This run uses the IHP SG13G2 PDK with a modified .lib file. The gates' delay, capacitance and power values were changed, so the results differ from those of the original IHP SG13G2. The other PDK files (.lef, .gds, wire RC) are unchanged.

File: src/rtl/i2c_mon_fmt_pkg.sv
// Shared constants and the hex-digit helper for the I2C monitor ASCII formatter.
package i2c_mon_fmt_pkg;

   localparam logic [1:0] EV_START     = 2'd0;
   localparam logic [1:0] EV_STOP      = 2'd1;
   localparam logic [1:0] EV_DATA_ACK  = 2'd2;
   localparam logic [1:0] EV_DATA_NACK = 2'd3;

   localparam logic [7:0] CH_S     = 8'h53;
   localparam logic [7:0] CH_P     = 8'h50;
   localparam logic [7:0] CH_SP    = 8'h20;
   localparam logic [7:0] CH_CR    = 8'h0D;
   localparam logic [7:0] CH_LF    = 8'h0A;
   localparam logic [7:0] CH_PLUS  = 8'h2B;
   localparam logic [7:0] CH_MINUS = 8'h2D;

   typedef enum logic [3:0] {
      ST_IDLE = 4'd0,
      ST_S_CH = 4'd1,
      ST_SP   = 4'd2,
      ST_WCR  = 4'd3,
      ST_WLF  = 4'd4,
      ST_HI   = 4'd5,
      ST_LO   = 4'd6,
      ST_MARK = 4'd7,
      ST_P_CH = 4'd8,
      ST_CR   = 4'd9,
      ST_LF   = 4'd10
   } state_e;

   function automatic logic [7:0] hex_ascii(input logic [3:0] nib);
      logic [7:0] wide;
      wide = {4'd0, nib};
      if (nib < 4'd10) begin
         hex_ascii = 8'h30 + wide;
      end else begin
         hex_ascii = 8'h41 + (wide - 8'd10);
      end
   endfunction

endpackage

File: src/rtl/i2c_mon_ascii_fmt.sv
// Formats I2C monitor events as ASCII text, one character per cycle, into the UART tx FIFO.
// Backpressure reaches the event source only through ev_ready.
module i2c_mon_ascii_fmt
   import i2c_mon_fmt_pkg::*;
#(
   parameter int unsigned LINE_MAX = 16
) (
   input  logic       clk,
   input  logic       reset,
   input  logic       ev_valid,
   output logic       ev_ready,
   input  logic [1:0] ev_type,
   input  logic [7:0] ev_data,
   input  logic       tx_fifo_full,
   output logic       tx_fifo_we,
   output logic [7:0] tx_fifo_wr_data,
   output logic       busy
);

   localparam logic [7:0] LINE_MAX_C = LINE_MAX[7:0];

   state_e     state_q, state_d, nxt_s;
   logic [7:0] line_cnt_q, line_cnt_d;
   logic [1:0] type_q, type_d;
   logic [7:0] byte_q, byte_d;
   logic       emit_s;
   logic [7:0] char_s;
   logic       is_data_s;

   assign is_data_s       = (type_q == EV_DATA_ACK) || (type_q == EV_DATA_NACK);
   assign ev_ready        = (state_q == ST_IDLE);
   assign busy            = (state_q != ST_IDLE);
   assign tx_fifo_we      = emit_s && !tx_fifo_full;
   assign tx_fifo_wr_data = char_s;

   // Character decode and successor state for every emit state.
   always_comb begin
      emit_s = 1'b1;
      char_s = 8'h00;
      nxt_s  = ST_IDLE;
      case (state_q)
         ST_IDLE: begin
            emit_s = 1'b0;
            if (ev_type == EV_START) begin
               nxt_s = ST_S_CH;
            end else if (ev_type == EV_STOP) begin
               nxt_s = ST_P_CH;
            end else if (line_cnt_q == LINE_MAX_C) begin
               nxt_s = ST_WCR;
            end else begin
               nxt_s = ST_HI;
            end
         end
         ST_S_CH: begin char_s = CH_S;                 nxt_s = ST_SP;   end
         ST_SP:   begin char_s = CH_SP;                nxt_s = ST_IDLE; end
         ST_WCR:  begin char_s = CH_CR;                nxt_s = ST_WLF;  end
         ST_WLF:  begin char_s = CH_LF;                nxt_s = ST_HI;   end
         ST_HI:   begin char_s = hex_ascii(byte_q[7:4]); nxt_s = ST_LO; end
         ST_LO:   begin char_s = hex_ascii(byte_q[3:0]); nxt_s = ST_MARK; end
         ST_MARK: begin
            char_s = (type_q == EV_DATA_NACK) ? CH_MINUS : CH_PLUS;
            nxt_s  = ST_SP;
         end
         ST_P_CH: begin char_s = CH_P;                 nxt_s = ST_CR;   end
         ST_CR:   begin char_s = CH_CR;                nxt_s = ST_LF;   end
         ST_LF:   begin char_s = CH_LF;                nxt_s = ST_IDLE; end
         default: begin emit_s = 1'b0;                 nxt_s = ST_IDLE; end
      endcase
   end

   // Next-state, held-event and line-counter updates; emit states move only on a write.
   always_comb begin
      state_d    = state_q;
      line_cnt_d = line_cnt_q;
      type_d     = type_q;
      byte_d     = byte_q;
      if (state_q == ST_IDLE) begin
         if (ev_valid) begin
            state_d = nxt_s;
            type_d  = ev_type;
            byte_d  = ev_data;
         end else begin
            state_d = ST_IDLE;
         end
      end else if (tx_fifo_we || !emit_s) begin
         state_d = nxt_s;
      end else begin
         state_d = state_q;
      end

      if (tx_fifo_we && ((state_q == ST_WLF) || (state_q == ST_LF))) begin
         line_cnt_d = 8'd0;
      end else if (tx_fifo_we && (state_q == ST_SP) && is_data_s) begin
         line_cnt_d = line_cnt_q + 8'd1;
      end else begin
         line_cnt_d = line_cnt_q;
      end
   end

   // State registers with synchronous reset.
   always_ff @(posedge clk) begin
      if (reset) begin
         state_q    <= ST_IDLE;
         line_cnt_q <= 8'd0;
         type_q     <= 2'd0;
         byte_q     <= 8'd0;
      end else begin
         state_q    <= state_d;
         line_cnt_q <= line_cnt_d;
         type_q     <= type_d;
         byte_q     <= byte_d;
      end
   end

endmodule

File: config.mk
export PLATFORM = ihp-sg13g2
export DESIGN_NAME = i2c_mon_ascii_fmt
export DESIGN_NICKNAME = d
export VERILOG_FILES = /design/src/rtl/i2c_mon_fmt_pkg.sv /design/src/rtl/i2c_mon_ascii_fmt.sv
export SDC_FILE = /design/constraint.sdc
export NUM_CORES = 1
export LEC_CHECK = 0
export ABC_AREA = 1
export BUFFER_PORTS_ARGS = -buffer_cell sg13g2_buf_2
export CAP_MARGIN = 20
export CORE_MARGIN = 20
export CORE_UTILIZATION = 47
export CTS_BUF_LIST = sg13g2_buf_16
export CTS_CLUSTER_SIZE = 8
export DETAILED_ROUTE_END_ITERATION = 8
export LIB_FILES = /design/modified/sg13g2_stdcell_typ_1p20V_25C.lib
export PLACE_DENSITY = 0.75
export SLEW_MARGIN = 10
export SYNTH_ARGS = -nofsm -noshare
export SYNTH_HDL_FRONTEND = slang
export SYNTH_SLANG_ARGS = --single-unit
File: constraint.sdc
create_clock -name clk -period 2.2 [get_ports clk]
set_input_delay 0.22 -clock clk [delete_from_list [all_inputs] [get_ports clk]]
set_output_delay 0.22 -clock clk [all_outputs]
set_load 0.005 [all_outputs]
File: ihp-sg13g2_excerpts/config.mk
# Excerpt of ihp-sg13g2/config.mk
# The design's config.mk overrides what is set with ?=.
export DONT_USE_CELLS += \
sg13g2_lgcp_1 \
sg13g2_sighold \
sg13g2_slgcp_1 \
sg13g2_dfrbp_2
export IO_PLACER_V ?= Metal2
export IO_PLACER_H ?= Metal3
export CORE_MARGIN ?= 17.5
export PLACE_DENSITY ?= 0.65
export MIN_ROUTING_LAYER    ?= Metal2
export MAX_ROUTING_LAYER    ?= Metal5
File: ihp-sg13g2_excerpts/tech.lef
# Excerpt of ihp-sg13g2/lef/sg13g2_tech.lef
LAYER Metal2
  TYPE ROUTING ;
  DIRECTION VERTICAL ;
  PITCH 0.48 ;
  WIDTH 0.20 ;
END Metal2
LAYER Metal3
  TYPE ROUTING ;
  DIRECTION HORIZONTAL ;
  PITCH 0.42 ;
  WIDTH 0.20 ;
END Metal3
LAYER Metal4
  TYPE ROUTING ;
  DIRECTION VERTICAL ;
  PITCH 0.48 ;
  WIDTH 0.20 ;
END Metal4
LAYER Metal5
  TYPE ROUTING ;
  DIRECTION HORIZONTAL ;
  PITCH 0.42 ;
  WIDTH 0.20 ;
END Metal5
# Excerpt of ihp-sg13g2/lef/sg13g2_stdcell.lef
SITE CoreSite
  CLASS CORE ;
  SIZE 0.48 BY 3.78 ;
END CoreSite
File: ihp-sg13g2_excerpts/setRC.tcl
# Excerpt of ihp-sg13g2/setRC.tcl
# kohm/um and pF/um, for estimates until the routed wires are extracted.
set_layer_rc -layer Metal2 -resistance 2.53519E-03 -capacitance 1.69121E-04
set_layer_rc -layer Metal3 -resistance 1.54329E-03 -capacitance 1.82832E-04
set_layer_rc -layer Metal4 -resistance 6.31424E-04 -capacitance 1.66454E-04
set_layer_rc -layer Metal5 -resistance 6.84051E-04 -capacitance 8.57431E-05
set_wire_rc -signal -resistance 2.07259E-03 -capacitance 1.73072E-04
set_wire_rc -clock -resistance 2.48603E-03 -capacitance 1.44812E-04
File: ihp-sg13g2_excerpts/modified/cells.lib
/* modified .lib: these are not the original PDK's values */
/* An excerpt, not the whole library; the values are the modified ones that the flow read. It holds,
   for a selection of cell families, the type with the most instances after synthesis (run 1). Some
   cells of the worst setup path after layout (run 1) are included. Some of that path's arcs have
   their delay table, with only the index points near the path's slews and loads. Further tables are
   examples, with their first few index points only. Everything else is left out. */
/* /design/modified/sg13g2_stdcell_typ_1p20V_25C.lib (modified) */
library (sg13g2_stdcell_typ_1p20V_25C) {
  delay_model : table_lookup;
  capacitive_load_unit (1,pf);
  leakage_power_unit : "1pW";
  time_unit : "1ns";
  voltage_unit : "1V";
  input_threshold_pct_fall : 50;
  input_threshold_pct_rise : 50;
  nom_voltage : 1.2;
  output_threshold_pct_fall : 50;
  output_threshold_pct_rise : 50;
  slew_lower_threshold_pct_fall : 20;
  slew_lower_threshold_pct_rise : 20;
  slew_upper_threshold_pct_fall : 80;
  slew_upper_threshold_pct_rise : 80;
  power_lut_template (POWER_7x7ds1) {
    variable_1 : input_transition_time;
    variable_2 : total_output_net_capacitance;
  }
  lu_table_template (TIMING_DELAY_7x7ds1) {
    variable_1 : input_net_transition;
    variable_2 : total_output_net_capacitance;
  }
  power_lut_template (passive_POWER_7x1ds1) {
    variable_1 : input_transition_time;
  }
  cell (sg13g2_a21oi_1) {
    area : 9.072;
    cell_leakage_power : 127.069;
    pin (Y) {
      direction : "output";
      function : "!((A1*A2)+B1)";
      max_capacitance : 0.3;
      timing () {
        related_pin : "A1";
        timing_sense : negative_unate;
        timing_type : combinational;
        cell_rise (TIMING_DELAY_7x7ds1) {
          index_1 ("0.0186, 0.0966");
          index_2 ("0.001, 0.0234");
          values ( \
            "0.0745872, 0.284138", \
            "0.11551, 0.335748" \
          );
        }
      }
    }
    pin (A1) {
      direction : "input";
      capacitance : 0.00313448;
    }
    pin (A2) {
      direction : "input";
      capacitance : 0.00317147;
    }
    pin (B1) {
      direction : "input";
      capacitance : 0.00299342;
    }
  }
  cell (sg13g2_buf_1) {
    area : 7.2576;
    cell_leakage_power : 210.705;
    pin (X) {
      direction : "output";
      function : "A";
      max_capacitance : 0.3;
    }
    pin (A) {
      direction : "input";
      capacitance : 0.00210495;
    }
  }
  cell (sg13g2_buf_2) {
    area : 9.072;
    pin (X) {
      direction : "output";
      function : "A";
      max_capacitance : 0.6;
      timing () {
        related_pin : "A";
        timing_sense : positive_unate;
        timing_type : combinational;
        cell_rise (TIMING_DELAY_7x7ds1) {
          index_1 ("0.0186, 0.0966");
          index_2 ("0.001, 0.0468");
          values ( \
            "0.0880272, 0.198137", \
            "0.146808, 0.258615" \
          );
        }
      }
    }
    pin (A) {
      direction : "input";
      capacitance : 0.00243591;
    }
  }
  cell (sg13g2_dfrbpq_1) {
    area : 48.9888;
    cell_leakage_power : 587.093;
    pin (Q) {
      direction : "output";
      function : "IQ";
      max_capacitance : 0.3;
      timing () {
        related_pin : "CLK";
        timing_sense : non_unate;
        timing_type : rising_edge;
        cell_rise (TIMING_DELAY_7x7ds1) {
          index_1 ("0.0186, 0.0966");
          index_2 ("0.001, 0.0234, 0.039");
          values ( \
            "0.176633, 0.250358, 0.299305", \
            "0.219088, 0.293463, 0.342541" \
          );
        }
      }
    }
    pin (CLK) {
      direction : "input";
      capacitance : 0.00216035;
      internal_power () {
        rise_power (passive_POWER_7x1ds1) {
          index_1 ("0.0186, 0.0966, 0.174");
          values ( \
            "0.00563387, 0.00543685, 0.00545032" \
          );
        }
      }
    }
    pin (D) {
      direction : "input";
      capacitance : 0.0011073;
    }
    pin (RESET_B) {
      direction : "input";
      capacitance : 0.00396759;
    }
    ff (IQ,IQN) {
      clear : "RESET_B'";
      clocked_on : "CLK";
      next_state : "D";
    }
  }
  cell (sg13g2_inv_1) {
    area : 5.4432;
    cell_leakage_power : 68.6735;
    pin (Y) {
      direction : "output";
      function : "!(A)";
      max_capacitance : 0.3;
      timing () {
        related_pin : "A";
        timing_sense : negative_unate;
        timing_type : combinational;
        cell_rise (TIMING_DELAY_7x7ds1) {
          index_1 ("0.0966, 0.174, 0.3294");
          index_2 ("0.001, 0.0234");
          values ( \
            "0.0565634, 0.180878", \
            "0.0702322, 0.228663", \
            "0.087259, 0.302584" \
          );
        }
      }
    }
    pin (A) {
      direction : "input";
      capacitance : 0.0028101;
    }
  }
  cell (sg13g2_nand2_1) {
    area : 7.2576;
    cell_leakage_power : 111.306;
    pin (Y) {
      direction : "output";
      function : "!(A*B)";
      max_capacitance : 0.3;
      timing () {
        related_pin : "A";
        timing_sense : negative_unate;
        timing_type : combinational;
        cell_rise (TIMING_DELAY_7x7ds1) {
          index_1 ("0.0186, 0.0966, 0.174");
          index_2 ("0.001, 0.0234");
          values ( \
            "0.0270344, 0.103364", \
            "0.0520097, 0.15412", \
            "0.0644734, 0.194337" \
          );
        }
      }
      internal_power () {
        related_pin : "B";
        rise_power (POWER_7x7ds1) {
          index_1 ("0.0186, 0.0966");
          index_2 ("0.001, 0.0234");
          values ( \
            "0.00141943, 0.00152679", \
            "0.00130842, 0.00142773" \
          );
        }
      }
    }
    pin (A) {
      direction : "input";
      capacitance : 0.00216445;
    }
    pin (B) {
      direction : "input";
      capacitance : 0.00223359;
    }
  }
  cell (sg13g2_nand3_1) {
    area : 9.072;
    pin (Y) {
      direction : "output";
      function : "!(A*B*C)";
      max_capacitance : 0.3;
      timing () {
        related_pin : "A";
        timing_sense : negative_unate;
        timing_type : combinational;
        cell_fall (TIMING_DELAY_7x7ds1) {
          index_1 ("0.0966, 0.174, 0.3294");
          index_2 ("0.001, 0.0234");
          values ( \
            "0.0826105, 0.258326", \
            "0.101904, 0.300272", \
            "0.128694, 0.370336" \
          );
        }
      }
    }
    pin (A) {
      direction : "input";
      capacitance : 0.00215983;
    }
    pin (B) {
      direction : "input";
      capacitance : 0.00225712;
    }
    pin (C) {
      direction : "input";
      capacitance : 0.00223438;
    }
  }
  cell (sg13g2_nor2_1) {
    area : 7.2576;
    cell_leakage_power : 115.264;
    pin (Y) {
      direction : "output";
      function : "!(A+B)";
      max_capacitance : 0.3;
      timing () {
        related_pin : "B";
        timing_sense : negative_unate;
        timing_type : combinational;
        cell_rise (TIMING_DELAY_7x7ds1) {
          index_1 ("0.0186, 0.0966");
          index_2 ("0.001, 0.0234");
          values ( \
            "0.0428869, 0.20314", \
            "0.0705651, 0.245857" \
          );
        }
      }
      internal_power () {
        related_pin : "B";
        rise_power (POWER_7x7ds1) {
          index_1 ("0.0186, 0.0966");
          index_2 ("0.001, 0.0234, 0.039");
          values ( \
            "0.00161027, 0.00191146, 0.00191327", \
            "0.00155014, 0.00172886, 0.00175447" \
          );
        }
      }
    }
    pin (A) {
      direction : "input";
      capacitance : 0.00228051;
    }
    pin (B) {
      direction : "input";
      capacitance : 0.00218929;
    }
  }
  cell (sg13g2_o21ai_1) {
    area : 9.072;
    cell_leakage_power : 282.407;
    pin (Y) {
      direction : "output";
      function : "!((A1+A2)*B1)";
      max_capacitance : 0.3;
      timing () {
        related_pin : "A1";
        timing_sense : negative_unate;
        timing_type : combinational;
        cell_rise (TIMING_DELAY_7x7ds1) {
          index_1 ("0.0186, 0.0966, 0.174");
          index_2 ("0.001, 0.0234, 0.039");
          values ( \
            "0.0748625, 0.250462, 0.370702", \
            "0.10679, 0.286756, 0.407313", \
            "0.12755, 0.317817, 0.438815" \
          );
        }
      }
    }
    pin (A1) {
      direction : "input";
      capacitance : 0.00286582;
    }
    pin (A2) {
      direction : "input";
      capacitance : 0.00283951;
    }
    pin (B1) {
      direction : "input";
      capacitance : 0.00272819;
    }
  }
  cell (sg13g2_tiehi) {
    area : 7.2576;
    cell_leakage_power : 112.648;
    pin (L_HI) {
      direction : "output";
      function : "1";
    }
  }
  cell (sg13g2_xnor2_1) {
    area : 14.5152;
    cell_leakage_power : 257.092;
    pin (Y) {
      direction : "output";
      function : "!(A^B)";
      max_capacitance : 0.3;
      timing () {
        related_pin : "A";
        timing_sense : non_unate;
        timing_type : combinational;
        cell_rise (TIMING_DELAY_7x7ds1) {
          index_1 ("0.0186, 0.0966, 0.174");
          index_2 ("0.001, 0.0234, 0.039");
          values ( \
            "0.0679951, 0.233019, 0.345434", \
            "0.102422, 0.273229, 0.386099", \
            "0.123809, 0.307959, 0.421804" \
          );
        }
      }
    }
    pin (A) {
      direction : "input";
      capacitance : 0.00427256;
    }
    pin (B) {
      direction : "input";
      capacitance : 0.00386712;
    }
  }
}
The following results are with the modified .lib, not the original.
# Word level (Yosys, flattened, before mapping)
# Index checks and enable logic that the tools add are counted.
[totals]
register_bits = 22
in_bits = 14
out_inout_bits = 11
word_cells = 58
[classes]
n_addsub = 7
magnitude_cmp = 2
n_eq_ne = 14
muxes = 12
reduce_logical = 19
[ops]
columns = ["operator", "count"]
rows = [
  ["$pmux 8 s8", 1],
  ["$pmux 4 s8", 1],
  ["$mux 4", 5],
  ["$add 7x8->8 const A", 2],
  ["$eq 4x3->1 const B", 4],
  ["$mux 8", 2],
  ["$add 6x4->7 const A", 2],
  ["$eq 4x4->1 const B", 3],
  ["$reduce_or 10->1", 1],
  ["$sub 4x4->5 const B", 2],
  ["$add 8x1->8 const B", 1],
  ["$eq 4x2->1 const B", 2],
  ["$eq 8x5->1 const B", 1],
  ["$lt 4x4->1 const B", 2],
  ["$reduce_or 2->1", 4],
  ["$mux 3", 2],
  ["$eq 2x2->1 const B", 2],
  ["$eq 4x1->1 const B", 1],
  ["$logic_and 1x1->1", 4],
  ["$logic_not 4->1", 1],
  ["$reduce_bool 4->1", 1],
  ["$logic_or 1x1->1", 3],
  ["$eq 2x1->1 const B", 1],
  ["$logic_not 1->1", 2],
  ["4 further kinds", 4],
]

# Depth between registers and ports, before layout
# Gate-level depths: netlist (run 1).
[logic_depth]
ltp_word = 7
depth_mapped = 10
ltp_nobuf = 10

# Worst setup path before layout (run 1)
# No wires, ideal clock.
[synth_timing]
kind = "register -> register"
startpoint = "register state_q[1]"
endpoint = "register byte_q[5]"
setup_time_ps = 149
arrival_ps = 1020
required_time_ps = 2051
setup_slack_ps = 1031
stages_incl_launch_ff = 8
n_path_buf = 1
synth_period_minus_slack_ps = 1169
path_cell_list = "dfrbpq_1 nor2_2 nand2_2 nor2_2 inv_4 buf_8 o21ai_1 a21oi_1"
[synth_between]
elab_chain_cells = 2
[synth_lines]
columns = ["element", "line", "source"]
rows = [
  ["start, declared", "i2c_mon_ascii_fmt.sv:22", "state_e state_q, state_d, nxt_s;"],
  ["start signal, assigned", "i2c_mon_ascii_fmt.sv:108", "state_q <= state_d;"],
  ["$logic_not 4->1", "i2c_mon_ascii_fmt.sv:77", "if (state_q == ST_IDLE) begin"],
  ["$reduce_and 2->1 (no source line)", "n/a", ""],
  ["end signal, assigned", "i2c_mon_ascii_fmt.sv:111", "byte_q <= byte_d;"],
  ["end, declared", "i2c_mon_ascii_fmt.sv:25", "logic [7:0] byte_q, byte_d;"],
]
# Every way passes these cells.
# A chain may end at the register's enable or synchronous reset.

# Worst setup path after layout (run 1)
[layout_timing]
startpoint = "register state_q[2]"
endpoint = "output tx_fifo_wr_data[4]"
[layout_between]
elab_chain_cells = 3
word_cells_on_any_way = 13
classes_between = "eq/ne: 10; mux: 1; reduce/logical: 2"
[layout_lines]
columns = ["element", "line", "source"]
rows = [
  ["$eq 4x4->1 (tied with other cells)", "i2c_mon_ascii_fmt.sv:41", "case (state_q)"],
  ["$reduce_or 2->1 (no source line)", "n/a", ""],
  ["$pmux 8 s8 *", "i2c_mon_ascii_fmt.sv:41", ""],
  ["end, declared", "i2c_mon_ascii_fmt.sv:16", "output logic [7:0] tx_fifo_wr_data,"],
]
# Every way passes the cells marked *; elsewhere a longest branch is shown, timed or not.

# The excerpt's cells in the synthesized netlist (run 1)
[synth_cells_by_type]
columns = ["lib_cell", "count", "area_um2"]
rows = [
  ["nand2_1", 35, 254.0],
  ["nor2_1", 32, 232.2],
  ["inv_1", 28, 152.4],
  ["dfrbpq_1", 22, 1077.8],
  ["o21ai_1", 20, 181.4],
  ["a21oi_1", 14, 127.0],
  ["nand3_1", 11, 99.8],
  ["xnor2_1", 6, 87.1],
  ["buf_1", 2, 14.5],
  ["tiehi", 1, 7.3],
  ["other types (14)", 42, 424.5],
  ["all cells", 213, 2658.0],
]

# Worst setup path after layout (run 1), arc by arc
# With extracted wires. A load is pins plus wire; the timer also models wire resistance, so a delay can differ from the table's value at that load.
[layout_path_start]
kind = "register -> output"
launch_clk_at_ns = 0.2158
[layout_path_arcs]
columns = ["lib_cell", "arc", "edges", "wire_delay_in_ns", "input_transition_ns", "fanout", "output_load_pF", "cell_delay_ns", "out_arrival_ns"]
rows = [
  ["dfrbpq_1", "CLK->Q", "rise->rise", 0.0000, 0.0337, 6, 0.0249, 0.2634, 0.4792],
  ["inv_1", "A->Y", "rise->fall", 0.0002, 0.1210, 2, 0.0068, 0.0927, 0.5721],
  ["nor2_1", "B->Y", "fall->rise", 0.0000, 0.0631, 4, 0.0153, 0.1661, 0.7382],
  ["nand3_1", "A->Y", "rise->fall", 0.0001, 0.1746, 3, 0.0115, 0.1953, 0.9337],
  ["inv_1", "A->Y", "fall->rise", 0.0001, 0.1613, 3, 0.0102, 0.1304, 1.0642],
  ["nand2_1", "A->Y", "rise->fall", 0.0001, 0.1037, 2, 0.0056, 0.0924, 1.1566],
  ["nor2b_1", "B_N->Y", "fall->fall", 0.0000, 0.0672, 2, 0.0081, 0.1174, 1.2740],
  ["nand2_1", "A->Y", "fall->rise", 0.0001, 0.0570, 1, 0.0029, 0.0470, 1.3212],
  ["buf_2", "A->X", "rise->rise", 0.0000, 0.0749, 1, 0.0081, 0.1476, 1.4687],
]
[layout_path_end]
arrival_ns = 1.4689
required_time_ns = 1.9800
setup_slack_ns = 0.5111

The following results are with the modified .lib, not the original.
==> flow_metrics.env, run 1 <==
export IMPL_maxCapViolations=0
export IMPL_crit_type="register to output port"
export IMPL_r2r_slack_ns=0.70
export IMPL_firstDrtPassIters=4
export IMPL_wl_per_cell_um=18.16
export IMPL_p_switching_uw=454.7
export IMPL_drv_fanout=0
export IMPL_setup_tns_ns=0
export IMPL_seq_area_sq_um=1078
export IMPL_core_area_sq_um=5378
export IMPL_slew_headroom_pct=84.80
export IMPL_powerDensity_nw_per_um2=372.7
export IMPL_cts_clk_slew_worst_paths_ns=0.03
export IMPL_r2r_end="byte_q[0]"
export IMPL_clkLatencyLatePin_ns=0.22
export IMPL_cts_setup_buffers=0
export IMPL_pwr_share_seq_pct=33.0
export IMPL_hold_class="input pin to register"
export IMPL_routed_via_density=5.289
export IMPL_nNetsFinal=277
export IMPL_cts_max_path_buffers=2
export IMPL_netlist_instances=213
export IMPL_vias=1391
export IMPL_root_buffer="buf_16"
export IMPL_clock_skew_ns=0.0009557
export IMPL_cts_sink_count=22
export IMPL_portBuffers=23
export IMPL_multi_input_area_sq_um=1332
export IMPL_holdWs_ns=0.1974
export IMPL_htreeDepth=2
export IMPL_cts_hold_buf=0
export IMPL_drc=0
export IMPL_grt_use_total_pct=5.262
export IMPL_die_h_um=115.2
export IMPL_worstPathArrival_ns=1.47
export IMPL_fin_crit_sh_pct=76.77
export IMPL_overflow=0
export IMPL_final_common_cell="nand2_1"
export IMPL_ys_ff_latch=22
export IMPL_chipWidth_um=115.2
export IMPL_max_freq_mhz=592.1
export IMPL_worstMarginPinSlew_ns=0.3812
export IMPL_power_leakage_nw=265.8
export IMPL_crit_path_end_kind="output port"
export IMPL_synth_largest_area_cell="dfrbpq_1"
export IMPL_min_path_cells=2
export IMPL_yosysSeqAreaShare_pct=40.55
export IMPL_routabilityCongestion=0.5258
export IMPL_grt_pass1_wl_mm=8.100
export IMPL_synth_area_top_cells="dfrbpq_1 (41%), nand2_1 (9.6%), nor2_1 (8.7%), o21ai_1 (6.8%), inv_1 (5.7%)"
export IMPL_synth_top_area_share_pct=40.55
export IMPL_dp_cells=256
export IMPL_finalPower_mw=1.205
export IMPL_synthDistinctLibCells=24
export IMPL_routed_wl_mm=4.775
export IMPL_startpoint_type="register"
export IMPL_crit_fanout=6
export IMPL_status="complete, no violations"
export IMPL_synth_avg_cell_area_sq_um=12.48
export IMPL_drive_gt1_share_pct=14.83
export IMPL_cts_resized=0
export IMPL_final_cell_mix="nand2_1 (35), nor2_1 (32), inv_1 (30), buf_2 (23)"
export IMPL_tap_cells=0
export IMPL_fin_crit_ns=1.689
export IMPL_layout_cells_non_filler=263
export IMPL_first_global_vias=1444
export IMPL_netlist_area_sq_um=2658
export IMPL_power_frac_clock_pct=30.3
export IMPL_setup_violations=0
export IMPL_yosysWarningCount=1
export IMPL_cts_tree="built"
export IMPL_holdPathEnd="state_q[2]"
export IMPL_peakVddDrop_mv=4.961
export IMPL_ant_nets=0
export IMPL_worstRegToRegCells=7
export IMPL_reg2reg_from="state_q[1]"
export IMPL_n_fill_cell=317
export IMPL_hp_start="reset"
export IMPL_internal_power_uw=750.0
export IMPL_dp_hpwl_mm=3.913
export IMPL_antenna_cells=0
export IMPL_die_area_sq_um=13270
export IMPL_final_util_pct=60.12
export IMPL_cts_buffers_inserted=5
export IMPL_floorplan_initialDensity_pct=49.43
export IMPL_antenna_found_initial=0
export IMPL_ios=25
export IMPL_hold_viol=0
export IMPL_p_comb_share_pct=36.6
export IMPL_required_ns=1.98
export IMPL_drt_iter0_drc=44
export IMPL_swShare_pct=37.74
export IMPL_rsz0062_at_grt="false"
export IMPL_grt_max_degree=9
export IMPL_finalMaxSlewViolations=0
export IMPL_rows=19
export IMPL_area_delta_synth_final_pct=21.64
==> cell families after synthesis <==
kind of cell / Yosys count / synth area share [%]
AO/OA/AOI/OAI: 37 / 12.90
XOR/XNOR: 6 / 3.277
buffers and inverters: 36 / 8.806
flip-flops: 22 / 40.55
other: 2 / 0.5461
AND/OR/NAND/NOR: 110 / 33.93
==> per-stage QoR <==
stage / area [sq um] / worst slack, ns
6_report: 3233 / 0.5111
5_1_grt: 3233 / 0.3402
4_1_cts: 3233 / 0.5210
3_5_place_dp: 2996 / 0.7111
3_3_place_gp: 2996 / 0.7193
2_1_floorplan: 2811 / 1.031
==> critical path, stage by stage, from the launching register on <==
cell	delay, ns
dfrbpq_1	0.26
inv_1	0.09
nor2_1	0.17
nand3_1	0.20
inv_1	0.13
nand2_1	0.09
nor2b_1	0.12
nand2_1	0.05
buf_2	0.15
==> area by class of cell <==
type / count / share of cell area [%]
Sequential cell: 22 / 33.33
Inverter: 33 / 6.061
Multi-Input combinational cell: 153 / 41.19
Tie cell: 23 / 5.163
Clock buffer: 5 / 7.015
Timing Repair Buffer: 25 / 6.902
Clock inverter: 2 / 0.3367
==> sequential cells by signal, summed over array words and instances (netlist names) <==
name        count
byte_q          8
state_q         4
line_cnt_q      8
type_q          2
==> Yosys cell counts, drive strengths merged <==
master / n
inv: 33
a22oi: 2
nor2b: 14
nand2b: 1
tiehi: 1
xnor2: 6
nor3: 5
buf: 3
nand4: 5
nand2: 36
dfrbpq: 22
a21oi: 14
a21o: 1
tielo: 1
o21ai: 20
nor2: 36
nand3: 11
nor4: 2
==> power groups by stage <==
| stage | clock network (mW) | logic [mW] | registers, mW |
|---|---|---|---|
| global route | 0.390 | 0.513 | 0.409 |
| finish | 0.366 | 0.441 | 0.398 |
| CTS | 0.373 | 0.443 | 0.397 |
| detailed placement | 0 | 0.440 | 0.400 |
| floorplan | 0 | 0.292 | 0.383 |
| global placement | 0 | 0.434 | 0.401 |
==> worst max-delay path by stage <==
stage          slack [ns]  depth (start not counted)            endpoint       start
2_1_floorplan        1.03                          7           byte_q[5]  state_q[1]
3_3_place_gp         0.72                          7           byte_q[0]  state_q[1]
4_1_cts              0.52                          8  tx_fifo_wr_data[4]  state_q[2]
3_5_place_dp         0.71                          7           byte_q[0]  state_q[1]
5_1_grt              0.34                          7  tx_fifo_wr_data[3]  state_q[2]
6_report             0.51                          8  tx_fifo_wr_data[4]  state_q[2]
==> per-layer routing <==
metal	global-route usage (%)	wire (um)	vias up	part of all wire, %
Metal5	0	19	-	0.40
Metal3	8.871	2254	18	47
Metal1	-	-	772	-
Metal2	12.64	2401	599	50
Metal4	0	100	2	2.1
(Power assumes the default switching activity.)
==> run 2, diff against run 1 <==
==> constraint.sdc (replaced) <==
create_clock -name clk -period 1.65 [get_ports clk]
set_input_delay 0.165 -clock clk [delete_from_list [all_inputs] [get_ports clk]]
set_output_delay 0.165 -clock clk [all_outputs]
set_load 0.005 [all_outputs]
The following results are with the modified .lib, not the original.
==> run 2 against run 1 <==
- sequential cell count did not move
- clock skew hardly changed
- final cell count increased by 0.76%
- total power grew 36%
- largest cell class unchanged
==> flow_metrics.env, run 2 (same netlist as run 1, synthesis figures left out) <==
export IMPL_floorplan_initialDensity_pct=49.43
export IMPL_swShare_pct=38.36
export IMPL_cts_buffers_inserted=5
export IMPL_cts_hold_buf=0
export IMPL_rows=19
export IMPL_core_area_sq_um=5378
export IMPL_overflow=0
export IMPL_peakVddDrop_mv=3.783
export IMPL_rsz0062_at_grt="false"
export IMPL_postLayoutCellArea_sq_um=3277
export IMPL_hold_viol=0
export IMPL_grt_use_total_pct=5.118
export IMPL_vias=1430
export IMPL_routabilityCongestion=0.5165
export IMPL_power_leakage_nw=263.8
export IMPL_cts_sink_count=22
export IMPL_layout_cells_non_filler=265
export IMPL_startpoint_type="register"
export IMPL_pwr_share_seq_pct=32.7
export IMPL_wl_per_cell_um=18.40
export IMPL_crit_fanout=6
export IMPL_dp_hpwl_mm=4.023
export IMPL_powerDensity_nw_per_um2=499.0
export IMPL_firstDrtPassIters=4
export IMPL_first_global_vias=1425
export IMPL_cts_resized=0
export IMPL_routed_wl_mm=4.876
export IMPL_crit_family="buffers and inverters"
export IMPL_status="complete, no violations"
export IMPL_fin_crit_ns=1.499
export IMPL_routed_via_density=5.396
export IMPL_n_fill_cell=306
export IMPL_max_freq_mhz=667.1
export IMPL_fin_crit_sh_pct=90.85
export IMPL_cts_clk_slew_worst_paths_ns=0.03
export IMPL_setup_violations=0
export IMPL_post_dp_cell_area_sq_um=3010
export IMPL_final_common_cell="nand2_1"
export IMPL_tap_cells=0
export IMPL_die_h_um=115.2
export IMPL_grt_pass1_wl_mm=7.970
export IMPL_setup_tns_ns=0
export IMPL_drive_gt1_share_pct=16.98
export IMPL_final_cell_mix="nand2_1 (34), nor2_1 (31), inv_1 (29), buf_2 (23), tiehi (22)"
export IMPL_p_comb_share_pct=37.1
export IMPL_crit_slowest_cell="dfrbpq_1"
export IMPL_power_frac_clock_pct=30.2
export IMPL_path_buf_inv=3
export IMPL_chipWidth_um=115.2
export IMPL_worstPathArrival_ns=1.33
export IMPL_clkLatencyLatePin_ns=0.22
export IMPL_drc=0
export IMPL_crit_type="register to output port"
export IMPL_crit_path_end_kind="output port"
export IMPL_portBuffers=23
export IMPL_worstMarginPinSlew_ns=0.4088
export IMPL_root_buffer="buf_16"
export IMPL_htreeDepth=2
export IMPL_area_delta_synth_final_pct=23.28
export IMPL_cts_setup_buffers=0
export IMPL_internal_power_mw=1.008
export IMPL_ios=25
export IMPL_cts_max_path_buffers=2
export IMPL_dp_cells=258
export IMPL_p_switching_uw=627.2
export IMPL_grt_max_degree=9
export IMPL_drt_iter0_drc=69
export IMPL_die_area_sq_um=13270
export IMPL_antenna_found_initial=0
export IMPL_largestRegisters="byte_q: 8 flops, line_cnt_q: 8 flops, state_q: 4 flops"
export IMPL_cts_tree="built"
export IMPL_final_util_pct=60.93
export IMPL_nNetsFinal=279
export IMPL_drv_fanout=0
export IMPL_clock_skew_ns=0.0009238
export IMPL_holdWs_ns=0.1608
export IMPL_path_cells="inv_4 > nand2_1 > nor2_1 > inv_1 > a21o_1 > nand4_1 > buf_2"
export IMPL_maxCapViolations=0
export IMPL_critPathMaxStageDelay_ns=0.26
export IMPL_required_ns=1.48
export IMPL_finalMaxSlewViolations=0
export IMPL_hold_class="input pin to register"
export IMPL_antenna_cells=0
export IMPL_slew_headroom_pct=83.69
export IMPL_ant_nets=0
-- run 2: layout make-up --
cell class / instances / area, sq um / area share, %
multi-input cells: 153 / 1357 / 41.42
flip-flops and latches: 22 / 1080 / 32.95
repair buffers: 27 / 237.7 / 7.254
clock buffers: 5 / 226.8 / 6.921
inverters: 33 / 197.8 / 6.035
tie cells: 23 / 166.9 / 5.094
clock inverters: 2 / 10.89 / 0.3322
-- run 2: worst paths after layout --
check | startpoint | to | slack [ns] | depth (start not counted)
setup / recovery | state_q[3] | tx_fifo_wr_data[1] | 0.15 | 7
hold / removal | reset | state_q[2] | 0.16 | 2
setup reg to reg | state_q[1] | line_cnt_q[7] | 0.15 | 8
hold reg to reg | line_cnt_q[1] | line_cnt_q[1] | 0.37 | 2
-- run 2: metrics by stage --
step                setup WS, ns  power (mW)
detailed placement        0.2052       1.126
CTS                      0.06820       1.623
finish                    0.1509       1.635
floorplan                 0.4815      0.9004
global route           0.0009041       1.757
global placement          0.2173       1.118
-- run 2: power groups by stage --
| stage | Clock, mW | Sequential, mW | Combinational, mW |
|---|---|---|---|
| finish | 0.494 | 0.535 | 0.606 |
| global route | 0.518 | 0.547 | 0.692 |
| CTS | 0.499 | 0.528 | 0.596 |
| detailed placement | 0 | 0.532 | 0.593 |
| global placement | 0 | 0.531 | 0.588 |
| floorplan | 0 | 0.511 | 0.390 |
-- run 2: per-layer routing --
| metal | vias to the layer above | part of all wire, % | routed length (um) | GRT usage (%) |
|---|---|---|---|---|
| Metal4 | 2 | 3.5 | 173 | 0 |
| Metal1 | 779 | - | - | - |
| Metal3 | 27 | 47 | 2316 | 8.688 |
| Metal5 | - | 0.021 | 1 | 0 |
| Metal2 | 622 | 49 | 2385 | 12.21 |
==> run 3, diff against run 2 <==
--- a/config.mk
+++ b/config.mk
@@ -15,6 +15,7 @@
 export DETAILED_ROUTE_END_ITERATION = 8
 export LIB_FILES = /design/modified/sg13g2_stdcell_typ_1p20V_25C.lib
 export PLACE_DENSITY = 0.75
+export REMOVE_ABC_BUFFERS = 1
 export SLEW_MARGIN = 10
 export SYNTH_ARGS = -nofsm -noshare
 export SYNTH_HDL_FRONTEND = slang
The following results are with the modified .lib, not the original.
==> run 3 against run 2 <==
- global-route usage rose by 0.12 points
- final cell count rose by 0.75%
- sequential cell count did not move
- hold slack got worse by 0.024 ns
- critical endpoint is now tx_fifo_wr_data[3]
- maximum frequency fell by 2.3%
- largest cell class unchanged
- core utilization rose by 0.067 points
- combinational power rose by 1%
- critical path type unchanged
- wire length rose by 0.45%
==> flow_metrics.env, run 3 (same netlist as run 1, synthesis figures left out) <==
export IMPL_status="complete, no violations"
export IMPL_final_cell_mix="nand2_1 (35), nor2_1 (31), inv_1 (28), buf_2 (24), tiehi (22)"
export IMPL_worstPathArrival_ns=1.37
export IMPL_core_area_sq_um=5378
export IMPL_antenna_cells=0
export IMPL_drc=0
export IMPL_area_delta_synth_final_pct=23.41
export IMPL_drt_metal2_wl_mm=2.733
export IMPL_drv_fanout=0
export IMPL_crit_type="register to output port"
export IMPL_post_dp_cell_area_sq_um=3005
export IMPL_rows=19
export IMPL_rsz0062_at_grt="false"
export IMPL_finalMaxSlewViolations=0
export IMPL_routed_wl_mm=4.898
export IMPL_startpoint_type="register"
export IMPL_peakVddDrop_mv=6.566
export IMPL_nNetsFinal=281
export IMPL_routed_via_density=5.419
export IMPL_cts_clk_slew_worst_paths_ns=0.03
export IMPL_max_freq_mhz=651.5
export IMPL_largestRegisters="byte_q: 8 flops, line_cnt_q: 8 flops, state_q: 4 flops"
export IMPL_antenna_found_initial=0
export IMPL_cts_max_path_buffers=2
export IMPL_finalPower_mw=1.634
export IMPL_fin_crit_ns=1.535
export IMPL_reg2reg_from="state_q[3]"
export IMPL_htreeDepth=2
export IMPL_crit_path_end_kind="output port"
export IMPL_root_buffer="buf_16"
export IMPL_chipWidth_um=115.2
export IMPL_r2r_end="line_cnt_q[7]"
export IMPL_cts_sink_count=22
export IMPL_dp_hpwl_mm=3.948
export IMPL_cts_buffers_inserted=5
export IMPL_die_area_sq_um=13270
export IMPL_wl_metal3_mm=1.977
export IMPL_clkLatencyLatePin_ns=0.22
export IMPL_grt_use_total_pct=5.240
export IMPL_worstMarginPinSlew_ns=0.4022
export IMPL_drive_gt1_share_pct=16.85
export IMPL_route_metal4_wl_um=184
export IMPL_cp_endpoint="tx_fifo_wr_data[3]"
export IMPL_overflow=0
export IMPL_worstRegToRegCells=8
export IMPL_fin_crit_sh_pct=93.03
export IMPL_portBuffers=23
export IMPL_cts_tree="built"
export IMPL_firstDrtPassIters=4
export IMPL_power_leakage_nw=259.5
export IMPL_setup_violations=0
export IMPL_r2r_slack_ns=0.19
export IMPL_powerDensity_nw_per_um2=498.2
export IMPL_ant_nets=0
export IMPL_hold_viol=0
export IMPL_required_ns=1.48
export IMPL_grt_pass1_wl_mm=8.114
export IMPL_ios=25
export IMPL_tap_cells=0
export IMPL_wl_per_cell_um=18.34
export IMPL_postLayoutCellArea_sq_um=3280
export IMPL_slew_headroom_pct=83.96
export IMPL_clock_skew_ns=0.0005662
export IMPL_hold_class="input pin to register"
export IMPL_routabilityCongestion=0.4924
export IMPL_crit_fanout=5
export IMPL_vias=1447
export IMPL_worstSetupStartpoint="state_q[1]"
export IMPL_final_common_cell="nand2_1"
export IMPL_maxCapViolations=0
export IMPL_grt_max_degree=9
export IMPL_first_global_vias=1462
export IMPL_die_h_um=115.2
export IMPL_floorplan_initialDensity_pct=49.43
export IMPL_setup_tns_ns=0
export IMPL_drt_iter0_drc=62
==> run 3: cell type report <==
type	instances	area [sq um]
Sequential cell	22	1080
Inverter	33	199.6
Timing Repair Buffer	29	254.0
Clock inverter	2	10.89
Fill cell	320	2097
Multi-Input combinational cell	153	1343
Tie cell	23	166.9
Clock buffer	5	226.8
==> run 3: per-layer routing <==
metal   up-vias  share of wire (%)  global-route usage [%]
Metal5        -              0.041                       0
Metal1      781                  -                       -
Metal4        2                3.8                       0
Metal3       40                 40                   7.717
Metal2      624                 56                   14.09
==> run 3: repair_timing <==
action / CTS / global route
pin swaps: 1 / 4
resized for setup: 2 / 3
setup buffers: 0 / 3
hold buffers: 0 / 0
endpoints found under the setup margin: 4 / 6
==> run 3: worst min-delay path by stage <==
stage,from,to,cells past startpoint
after global routing,reset,state_q[2],2
final,reset,state_q[2],2
after detailed placement,reset,state_q[1],2
after floorplan,reset,state_q[0],1
after CTS,reset,state_q[1],2
after global placement,reset,state_q[1],2
==> run 3: stage by stage <==
step / hold slack, ns / instances / setup WS, ns / utilization, %
2_1_floorplan: 0.2294 / 231 / 0.4986 / -
3_3_place_gp: 0.3634 / 257 / 0.1578 / 55.87
3_5_place_dp: 0.3607 / 257 / 0.1960 / 55.87
4_1_cts: 0.1288 / 264 / 0.03844 / 60.39
5_1_grt: 0.1397 / 267 / 0.003433 / 61.00
6_report: 0.1370 / 267 / 0.1150 / 61.00
==> run 3: worst max-delay path: stages (launching register included) <==
cell      delay, ns
dfrbpq_1       0.27
inv_2          0.08
nor2_1         0.13
nand2_1        0.16
nor4_1         0.16
nor2_1         0.10
nand4_1        0.09
buf_2          0.16
==> run 3: power breakdown <==
part	internal [mW]	switching (mW)
sequential	0.456	0.0772
combinational	0.218	0.397
clock	0.340	0.145
